==> src/rtl/operand_serializer.sv <==
// ---------------------------------------------------------------------------
// operand_serializer
//
// Upstream feeder for a bit-serial adder. It accepts a pair of parallel
// WIDTH-bit operands over a valid/ready handshake and shifts them out
// LSB-first, one bit pair per clock. A one-entry pending register accepts
// the next pair while the current word is still shifting, so consecutive
// words stream out with no idle cycle in between. The first_bit and
// last_bit strobes frame each word so the adder can clear its carry.
//
// Ports:
//   clk        rising-edge clock, shared with the serial adder
//   rst        synchronous, active-high reset
//   load_valid op_a/op_b hold a valid operand pair
//   load_ready serializer can accept a pair this cycle (= !pend_full)
//   op_a/op_b  parallel operands, sampled only on a transfer cycle
//   out_A/B    serial operand bits, LSB first (to adder in_A/in_B)
//   first_bit  high while bit 0 of a word is on out_A/out_B
//   last_bit   high while bit WIDTH-1 of a word is on out_A/out_B
//   busy       a word is currently being shifted out
// ---------------------------------------------------------------------------
module operand_serializer #(
    parameter int WIDTH = 8
) (
    input  logic             clk,
    input  logic             rst,
    input  logic             load_valid,
    output logic             load_ready,
    input  logic [WIDTH-1:0] op_a,
    input  logic [WIDTH-1:0] op_b,
    output logic             out_A,
    output logic             out_B,
    output logic             first_bit,
    output logic             last_bit,
    output logic             busy
);

    localparam int CNT_W = $clog2(WIDTH);
    localparam logic [CNT_W-1:0] CNT_LAST = CNT_W'(WIDTH - 1);

    typedef enum logic {
        IDLE  = 1'b0,
        SHIFT = 1'b1
    } state_t;

    state_t           state_q, state_d;
    logic [WIDTH-1:0] sh_a_q, sh_a_d;
    logic [WIDTH-1:0] sh_b_q, sh_b_d;
    logic [CNT_W-1:0] cnt_q, cnt_d;
    logic [WIDTH-1:0] pend_a_q, pend_a_d;
    logic [WIDTH-1:0] pend_b_q, pend_b_d;
    logic             pend_full_q, pend_full_d;

    logic             xfer;

    // Ready depends on state only, never on load_valid.
    assign xfer = load_valid && !pend_full_q;

    // State register
    always_ff @(posedge clk) begin
        if (rst) begin
            state_q     <= IDLE;
            sh_a_q      <= '0;
            sh_b_q      <= '0;
            cnt_q       <= '0;
            pend_a_q    <= '0;
            pend_b_q    <= '0;
            pend_full_q <= 1'b0;
        end else begin
            state_q     <= state_d;
            sh_a_q      <= sh_a_d;
            sh_b_q      <= sh_b_d;
            cnt_q       <= cnt_d;
            pend_a_q    <= pend_a_d;
            pend_b_q    <= pend_b_d;
            pend_full_q <= pend_full_d;
        end
    end

    // Next-state logic
    always_comb begin
        state_d     = state_q;
        sh_a_d      = sh_a_q;
        sh_b_d      = sh_b_q;
        cnt_d       = cnt_q;
        pend_a_d    = pend_a_q;
        pend_b_d    = pend_b_q;
        pend_full_d = pend_full_q;

        unique case (state_q)
            IDLE: begin
                if (xfer) begin
                    sh_a_d  = op_a;
                    sh_b_d  = op_b;
                    cnt_d   = '0;
                    state_d = SHIFT;
                end
            end
            SHIFT: begin
                if (cnt_q != CNT_LAST) begin
                    sh_a_d = sh_a_q >> 1;
                    sh_b_d = sh_b_q >> 1;
                    cnt_d  = cnt_q + CNT_W'(1);
                    if (xfer) begin
                        pend_a_d    = op_a;
                        pend_b_d    = op_b;
                        pend_full_d = 1'b1;
                    end
                end else if (pend_full_q) begin
                    // End of word: the pending entry wins. No transfer can
                    // coincide because load_ready is low while it is full.
                    sh_a_d      = pend_a_q;
                    sh_b_d      = pend_b_q;
                    pend_full_d = 1'b0;
                    cnt_d       = '0;
                end else if (xfer) begin
                    // End of word with an empty pending slot: bypass it.
                    sh_a_d = op_a;
                    sh_b_d = op_b;
                    cnt_d  = '0;
                end else begin
                    state_d = IDLE;
                end
            end
            default: state_d = IDLE;
        endcase
    end

    // Outputs: functions of registered state only
    always_comb begin
        busy       = (state_q == SHIFT);
        load_ready = !pend_full_q;
        out_A      = busy && sh_a_q[0];
        out_B      = busy && sh_b_q[0];
        first_bit  = busy && (cnt_q == '0);
        last_bit   = busy && (cnt_q == CNT_LAST);
    end

endmodule

==> config.mk <==
export PLATFORM = asap7
export DESIGN_NAME = operand_serializer
export DESIGN_NICKNAME = d
export VERILOG_FILES = /design/src/rtl/operand_serializer.sv
export SDC_FILE = /design/constraint.sdc
export NUM_CORES = 1
export LEC_CHECK = 0
export BUFFER_PORTS_ARGS = -buffer_cell BUFx2_ASAP7_75t_R
export CORE_UTILIZATION = 41
export CORNER = TC
export DETAILED_ROUTE_END_ITERATION = 10
export GPL_ROUTABILITY_DRIVEN = 0
export HOLD_SLACK_MARGIN = 6.0
export SYNTH_ARGS = -nofsm -noshare
export SYNTH_HDL_FRONTEND = slang
export SYNTH_SLANG_ARGS = --single-unit
==> constraint.sdc <==
# times in ps, capacitances in fF
create_clock -name clk -period 610 [get_ports clk]
set_input_delay 183 -clock clk [delete_from_list [all_inputs] [get_ports clk]]
set_output_delay 183 -clock clk [all_outputs]
set_load 3 [all_outputs]
### Word-level counts from Yosys, hierarchy flattened

Cells that the tools add are included.

| storage, ports and cells | value |
|---|---|
| bits in registers | 37 |
| bits of input ports | 19 |
| word-level logic and storage cells | 39 |

| operators by class | value |
|---|---|
| mux-type cells | 18 |
| bitwise logic cells | 1 |
| reduce and logical (&&, ||, !) cells | 9 |
| equal/unequal tests | 3 |
| add/subtract/negate cells | 1 |

Operator list:

| kind | count |
|---|---|
| 2-to-1 mux 8 bit | 6 |
| one-hot mux 8 bit (2 select lines) | 2 |
| 2-to-1 mux 3 bit | 3 |
| one-hot mux 3 bit (2 select lines) | 1 |
| logical AND 1 bit | 5 |
| 2-to-1 mux 1 bit | 5 |
| adder 3 x 1 -> 3 bit (second input constant) | 1 |
| == test 3 bit (second input constant) | 1 |
| zero test 3 bit | 1 |
| inequality test 3 bit (second input constant) | 1 |
| AND reduction 3 bit | 1 |
| inequality test 2 bit (second input constant) | 1 |
| one-hot mux 1 bit (2 select lines) | 1 |
| AND reduction 2 bit | 1 |
| zero test 1 bit | 1 |
| inverter 1 bit | 1 |

### Logic depth before layout (Yosys ltp)

Gate-level depths: netlist of run 1.

| logic depth | value |
|---|---|
| depth after elaboration | 6 |
| mapped depth | 6 |
| gate-level depth less buffers | 4 |

### Least setup slack after synthesis of run 1

No wires, ideal clock.

| timing | value |
|---|---|
| path kind | input-to-reg |
| from | in load_valid |
| to | reg pend_b_q[2] |
| setup slack | 244.8 ps |
| cell stages on the path | 6 |
| arrival | 345.1 ps |
| buffers on the path | 2 |
| data required time | 589.9 ps |
| cell sequence | BUFx6f > INVx1 > OR4x2 > BUFx6f > NAND2x1 > OA211x2 |

| on the way | value |
|---|---|
| cells in the longest elaborated chain, start to end | 2 |

RTL lines:

| element | RTL line | source |
|---|---|---|
| start, declared | 27 | `input logic load_valid,` |
| logical AND 1 bit | 57 | `assign xfer = load_valid && !pend_full_q;` |
| AND reduction 3 bit (no source line) | n/a |  |
| end signal, assigned | 75 | `pend_b_q <= pend_b_d;` |
| end, declared | 51 | `logic [WIDTH-1:0] pend_b_q, pend_b_d;` |

No other way between the ends.
A chain may end at the register's enable or synchronous reset.

### Worst setup path after layout of run 1

| timing | value |
|---|---|
| from | reg cnt_q[0] |
| to | out last_bit |

| on the way | value |
|---|---|
| cells in the longest elaborated chain, start to end | 2 |

RTL lines:

| element | RTL line | source |
|---|---|---|
| start, declared | 49 | `logic [CNT_W-1:0] cnt_q, cnt_d;` |
| start signal, assigned | 73 | `cnt_q <= cnt_d;` |
| == test 3 bit | 136 | `last_bit = busy && (cnt_q == CNT_LAST);` |
| logical AND 1 bit | 136 |  |
| end, declared | 34 | `output logic last_bit,` |

No other way between the ends.

==> results of run 1 <==
[logic make-up after synthesis]
logic type	Yosys count	share of synthesized area
AO/OA/AOI/OAI	98	0.3592
AND/OR/NAND/NOR	86	0.2365
flip-flops	37	0.3277
buffers and inverters	28	0.07174
XOR/XNOR	1	0.004872
[power groups by stage]
stage / Sequential, mW / Combinational, mW / Clock (mW)
after floorplan: 0.0875 / 0.0369 / 0
after global placement: 0.0891 / 0.0400 / 0
after detailed placement: 0.0889 / 0.0404 / 0
after CTS: 0.0860 / 0.0405 / 0.0371
after global routing: 0.0865 / 0.0425 / 0.0388
final: 0.0859 / 0.0402 / 0.0365
[flip-flops by register name (all words and copies together), names as in the netlist]
register,count
pend_a_q,8
busy,1
pend_b_q,8
pend_full_q,1
sh_b_q,8
cnt_q,3
sh_a_q,8
[path summary, 6_finish.rpt]
kind	start	to	cells past startpoint
max	cnt_q[0]	last_bit	4
min	pend_a_q[7]	sh_a_q[7]	2
max reg2reg	pend_full_q	pend_a_q[0]	5
min reg2reg	pend_a_q[7]	sh_a_q[7]	2
[final cells by class]
class | count | area [um2] | share of cell area
Clock buffer | 7 | 0.5540 | 0.01559
Inverter | 7 | 0.3208 | 0.009024
Multi-Input combinational cell | 185 | 19.77 | 0.5562
Sequential cell | 37 | 10.79 | 0.3035
Tap cell | 64 | 1.866 | 0.05250
Timing Repair Buffer | 29 | 2.245 | 0.06317
[cell usage in the layout (no fill, tap or decap), drive strengths merged]
cell | synthesis | final
BUF | 21 | 36
AOI221 | 8 | 8
XNOR2 | 1 | 1
OA21 | 17 | 17
OA211 | 25 | 25
AND2 | 4 | 4
AO33 | 1 | 1
NOR3 | 1 | 1
AO31 | 7 | 7
OR4 | 1 | 1
INV | 7 | 7
DFFHQN | 37 | 37
OR3 | 2 | 2
NAND2 | 41 | 41
AND3 | 2 | 2
AND4 | 1 | 1
AOI21 | 8 | 8
OR2 | 16 | 16
NOR2 | 18 | 18
AO21 | 31 | 31
OAI21 | 1 | 1
[layer usage]
| metal | track usage | wire, um | up-vias |
|---|---|---|---|
| M6 | 0 | 0 | 0 |
| M3 | 0.1274 | 281 | 81 |
| M4 | 0.02094 | 34 | 18 |
| M2 | 0.1469 | 263 | 1216 |
| M1 | - | - | 907 |
| M5 | 0.01898 | 17 | 0 |
| M7 | 0 | 0 | - |
[worst max-delay path: stages (launching register included)]
cell and delay [ps]:
DFFHQNx1 90, NOR3x2 43, NAND2x1 51, INVx1 15
BUFx2 26
==> results.toml, run 1 <==
[timing]
whs_ps = 76.58
max_freq_mhz = 2155
hold_viol_final = 0
drv_slew = 0
fin_skew_ps = 4.455
finalWorstSetupSlack_ps = 145.9
fin_crit_ps = 464.1
maxSlewHeadroom = 0.5067
setup_viol = 0
period_share = 0.7609
worst_slew_pin_slew_ps = 157.9
rsz0062_at_grt = "false"
tns_ps = 0

[layout]
syn2layout_area_growth_pct = 7.970
n_antenna_cell = 0
nFillCells = 422
final_nets = 284
final_util = 0.4617
fin_cells = 329
drive_gt1_frac = 0.4189
final_area_um2 = 35.55

[routing]
drt-total-wl_um = 597
drc = 0
drtIter0Drc = 38
via_per_inst = 6.754
vias = 2222
drtAntennaViolNets = 0
detail_route.wl_per_cell_um = 1.815
first_pass_iters = 2

[power_and_ir_drop]
clkPwrFrac = 0.225
internal-power_mw = 0.1132
power.density_nw_per_um2 = 4577
leakage_nw = 27.23
switchingPower_mw = 0.04946
combPwrFrac = 0.247
power_mw = 0.1627
switching_share = 0.3040
vdd_drop_max_mv = 1.220
p_seq_frac = 0.528

[worst_setup_path]
critPathCaptureType = "output port"
worst_setup_path_start_kind = "register"
r2r_slack_ps = 232
critical_path_arrival_ps = 281
cp_max_fo = 10
critPathRequiredTime_ps = 427
worstSetupPathType = "register to output port"

[placed_design]
port_buffers = 24
placed_cells = 322
dp_hpwl_um = 390.7
pre_cts_ws_ps = 142.9
placement.cell_area_um2 = 34.99

[flow_run]
cap_violations = 0

[clocking]
clock_sinks = 37
ctsHoldBuffers = 0
ctsResizeCount = 0
numCtsBuffers = 5
insertion_delay_ps = 53
h-tree-depth = 2
cts_tree = "built"
cts_root_buf = "BUFx2"
cts_buffer_depth = 2
post-cts-setup-buffers = 0
path_clk_slew_ps = 33

[floorplanning]
fp.dieW_um = 10.96
die_y_um = 10.96
initial_core_util = 0.4277
io_pins = 25
core_area_um2 = 76.98
rows = 32
die-area_um2 = 120.1

[synth]
ys.flop_type = "DFFHQNx1"
yosysUniqueCellTypes = 25
syn_area_um2 = 32.92
ys.warnings.count = 1
syn_inst = 250
yosysTopAreaCellShare = 0.3277
ys_seq_area_frac = 0.3277
synth_area_per_cell_um2 = 0.1317
yosys-top-cells-count = "NAND2x1, DFFHQNx1, AO21x1"
ys_top_cells_by_area = "DFFHQNx1, NAND2x1, OA211x2, AO21x1, OA21x2"
syn-num-nets = 269
synthArstFlopShare = 0
ys_seq_elements = 37
synth.most_common_cell = "NAND2x1"
synth_largest_area_cell = "DFFHQNx1"

[grt]
grt_pass1_vias = 2132
grt_pass1_wl_um = 1006
grt_usage = 0.06467
overflow = 0
grt_start_max_net_pins = 33

[status]
status = "finished clean"

[min_path]
min_path_type = "register to register"
(Power assumes the default switching activity.)
==> run 2: changes to the inputs <==
Settings changed: ABC_AREA from default to 1.
Clock period 610 ps to 382 ps, I/O delays scaled along.
==> results.toml, run 2 <==
[status]
status = "finished clean"

[worst_setup_path]
r2r_start = "busy"
r2r_end = "pend_b_q[7]"
worst_setup_path_start_kind = "register"
endpoint = "out_B"
worstSetupPathType = "register to output port"
critical_path_arrival_ps = 231
worstRegToRegCells = 4
r2r_slack_ps = 88
critPathCaptureType = "output port"
critPathRequiredTime_ps = 267
critPathLaunch = "busy"
cp_max_fo = 24

[power_and_ir_drop]
power_mw = 0.2677
leakage_nw = 32.57
vdd_drop_max_mv = 1.507
power.density_nw_per_um2 = 6327

[clocking]
insertion_delay_ps = 54
cts_buffer_depth = 2
path_clk_slew_ps = 35
cts_tree = "built"
ctsResizeCount = 0
post-cts-setup-buffers = 0
cts_root_buf = "BUFx2"
ctsHoldBuffers = 0
clock_sinks = 37
numCtsBuffers = 5
h-tree-depth = 2

[floorplanning]
io_pins = 25
fp.dieW_um = 11.83
die-area_um2 = 139.8
core_area_um2 = 95.00
die_y_um = 11.83
initial_core_util = 0.4167
rows = 36

[synth]
ys_top_cells_by_area = "DFFHQNx1, AOI21x1, NAND3x1, OAI21x1, NAND2x1"
syn-num-nets = 338
syn_inst = 319
ys.flop_type = "DFFHQNx1"
synth_area_per_cell_um2 = 0.1241
synth.most_common_cell = "AOI21x1"
yosysTopAreaCellShare = 0.2726
synth_largest_area_cell = "DFFHQNx1"
yosysUniqueCellTypes = 23
ys.warnings.count = 1
synthArstFlopShare = 0
syn_area_um2 = 39.59
ys_seq_elements = 37
ys_seq_area_frac = 0.2726
yosys-top-cells-count = "AOI21x1, DFFHQNx1, INVx1"

[layout]
multi_input_area_um2 = 24.54
n_antenna_cell = 0
final_area_um2 = 42.31
drive_gt1_frac = 0.1994
syn2layout_area_growth_pct = 6.887
nFillCells = 511
final_nets = 349
final_cell_mix = "AOI21x1, INVx1, DFFHQNx1"
layout_commonest_cell = "AOI21x1"
seqCellArea_um2 = 10.80

[routing]
first_pass_iters = 3
drt-total-wl_um = 668
drc = 0
via_per_inst = 6.382
drtAntennaViolNets = 0
vias = 2572
drtIter0Drc = 38
detail_route.wl_per_cell_um = 1.658

[timing]
tns_ps = 0
hold_viol_final = 0
period_share = 0.9050
fin_skew_ps = 4.832
max_freq_mhz = 2893
setup_viol = 0
worst_slew_pin_slew_ps = 172.1
rsz0062_at_grt = "false"
fin_crit_ps = 345.7
drv_slew = 0
maxSlewHeadroom = 0.4621

[min_path]
min_path_type = "register to register"

[grt]
grt_start_max_net_pins = 35
grt_usage = 0.06486
overflow = 0
grt_pass1_vias = 2528
grt_pass1_wl_um = 1165

[placed_design]
port_buffers = 24
placement.cell_area_um2 = 41.73
dp_hpwl_um = 431.5

[flow_run]
cap_violations = 0
[run 2: stage by stage]
stage	setup slack (ps)	std cells	utilization	hold slack, ps
after CTS	32.73	403	0.4454	64.63
after global routing	22.61	403	0.4454	66.58
after global placement	75.10	395	0.4392	64.84
final	36.29	403	0.4454	64.53
after detailed placement	71.97	395	0.4392	65.14
after floorplan	96.23	319	-	63.53
[run 2: worst min-delay path by stage]
stage	depth (start not counted)	startpoint	to
after floorplan	2	pend_a_q[0]	pend_a_q[0]
after global placement	2	pend_a_q[1]	pend_a_q[1]
after detailed placement	2	pend_b_q[5]	pend_b_q[5]
after CTS	2	pend_a_q[2]	pend_a_q[2]
after global routing	2	pend_b_q[6]	pend_b_q[6]
final	2	pend_b_q[6]	pend_b_q[6]
[run 2: layout make-up]
class | count | area share
clock buffer | 8 | 0.01378
inverter | 38 | 0.04066
multi-input combinational | 216 | 0.5799
sequential | 37 | 0.2553
tap | 72 | 0.04962
timing repair buffer | 32 | 0.06065
[run 2: where the power goes]
part	leakage, nW	switching [mW]	internal (mW)
sequential	8.31	0.00649	0.126
combinational	23.7	0.0497	0.0269
clock	0.546	0.0380	0.0210
total	32.6	0.0942	0.173
[run 2: cell families after synthesis]
logic type,after synthesis,share of synthesized area
AND/OR/NAND/NOR,99,0.2858
AO/OA/AOI/OAI,115,0.3260
flip-flops,37,0.2726
buffers and inverters,66,0.1076
XOR/XNOR,2,0.008103
[run 2: layer usage]
metal | vias up | routed length (um) | global-route usage
M1 | 1066 | - | -
M6 | 0 | 0 | 0
M3 | 80 | 314 | 0.1259
M4 | 17 | 41 | 0.02210
M2 | 1409 | 296 | 0.1523
M7 | - | 0 | 0
M5 | 0 | 16 | 0.01657
[run 2: worst max-delay path, stage by stage (launching register included)]
cell	delay [ps]
DFFHQNx1	60
BUFx3	59
NOR2x1	27
BUFx2	30
==> run 3: changes to the inputs <==
Settings changed: CAP_MARGIN from default to 15, CELL_PAD_IN_SITES_DETAIL_PLACEMENT from default to 2, CELL_PAD_IN_SITES_GLOBAL_PLACEMENT from default to 2, CORE_UTILIZATION 41 to 36, PLACE_DENSITY_LB_ADDON from default to 0.1.
==> results.toml, run 3 (synthesized netlist as in run 2, its figures left out) <==
[status]
status = "finished clean"

[clocking]
cts_buffer_depth = 2
numCtsBuffers = 5
path_clk_slew_ps = 36
h-tree-depth = 2
cts_tree = "built"
ctsResizeCount = 0
post-cts-setup-buffers = 0
cts_root_buf = "BUFx2"
insertion_delay_ps = 54
clock_sinks = 37
ctsHoldBuffers = 0

[worst_setup_path]
r2r_end = "pend_a_q[6]"
critPathCaptureType = "output port"
cp_max_fo = 24
critical_path_arrival_ps = 231
worst_setup_path_start_kind = "register"
critPathRequiredTime_ps = 267
r2r_start = "busy"
worstSetupPathType = "register to output port"
worstRegToRegCells = 4
r2r_slack_ps = 86

[grt]
overflow = 0
grt_usage = 0.06506
grt_pass1_vias = 2743
grt_start_max_net_pins = 35
grt_pass1_wl_um = 1287

[timing]
rsz0062_at_grt = "false"
drv_slew = 0
period_share = 0.9043
max_freq_mhz = 2895
tns_ps = 0
whs_ps = 64.83
hold_viol_final = 0
maxSlewHeadroom = 0.4540
setup_viol = 0
fin_crit_ps = 345.4
fin_skew_ps = 4.763
worst_slew_pin_slew_ps = 174.7

[layout]
final_cell_mix = "AOI21x1, INVx1, DFFHQNx1"
layout_commonest_cell = "AOI21x1"
final_nets = 349
n_antenna_cell = 0
syn2layout_area_growth_pct = 7.182
drive_gt1_frac = 0.1994

[min_path]
min_from = "pend_a_q[5]"
holdPathStages = 2
hold_end = "pend_a_q[5]"
min_path_type = "register to register"

[floorplanning]
core_area_um2 = 106.9
io_pins = 25
die_y_um = 12.49
rows = 38
initial_core_util = 0.3702
fp.dieW_um = 12.49
die-area_um2 = 155.9

[routing]
highest_layer = "M5"
drtAntennaViolNets = 0
drtIter0Drc = 27
drt-total-wl_um = 759
drc = 0
via_per_inst = 6.327
vias = 2575
detail_route.wl_per_cell_um = 1.865
dr_wl_m3_um = 366
m4_wirelength_um = 40
wl_m2_um = 337
first_pass_iters = 2

[placed_design]
port_buffers = 24
dp_hpwl_um = 509.6

[power_and_ir_drop]
power.density_nw_per_um2 = 6344
vdd_drop_max_mv = 2.010
leakage_nw = 32.57

[flow_run]
cap_violations = 0
==> run 3: cell counts in the layout (fill, tap and decap cells not counted) <==
No cell type changed its count.
==> run 3: through the flow <==
| step | util | cell area, um2 | setup WS (ps) | total power [mW] | instances |
|---|---|---|---|---|---|
| floorplan | - | 39.58 | 96.23 | 0.2056 | 319 |
| global placement | 0.3913 | 41.84 | 76.90 | 0.2149 | 399 |
| detailed placement | 0.3913 | 41.84 | 75.83 | 0.2156 | 399 |
| CTS | 0.3968 | 42.43 | 30.39 | 0.2728 | 407 |
| global route | 0.3968 | 42.43 | 19.76 | 0.2806 | 407 |
| finish | 0.3968 | 42.43 | 36.57 | 0.2692 | 407 |
==> run 3: final cells by class <==
type                       count  area [um2]
clock buffer                   8      0.5832
fill                         693       64.50
inverter                      38       1.720
multi-input combinational    216       24.54
sequential                    37       10.80
tap                           76       2.216
timing repair buffer          32       2.566
==> run 3: how the worst max path moves through the flow <==
stage	end	depth (start not counted)	slack (ps)	from
6_report	out_A	3	37	busy
3_3_place_gp	pend_b_q[7]	5	77	load_valid
4_1_cts	out_B	3	30	busy
5_1_grt	out_B	3	20	busy
3_5_place_dp	pend_a_q[6]	5	76	load_valid
2_1_floorplan	first_bit	4	96	busy
==> run 3: power breakdown <==
part / switching, mW / internal [mW]
logic: 0.0493 / 0.0269
clock network: 0.0390 / 0.0210
registers: 0.00737 / 0.126
total: 0.0957 / 0.173
==> run 3: metal layers <==
layer,up-vias,track usage
M6,0,0
M5,0,0.01462
M7,-,0
M3,56,0.1308
M2,1431,0.1475
M4,22,0.02356
M1,1066,-
==> run 3: worst max-delay path, stage by stage, from the launching register on <==
cell      delay (ps)
DFFHQNx1          61
BUFx3             59
NOR2x1            22
BUFx2             28
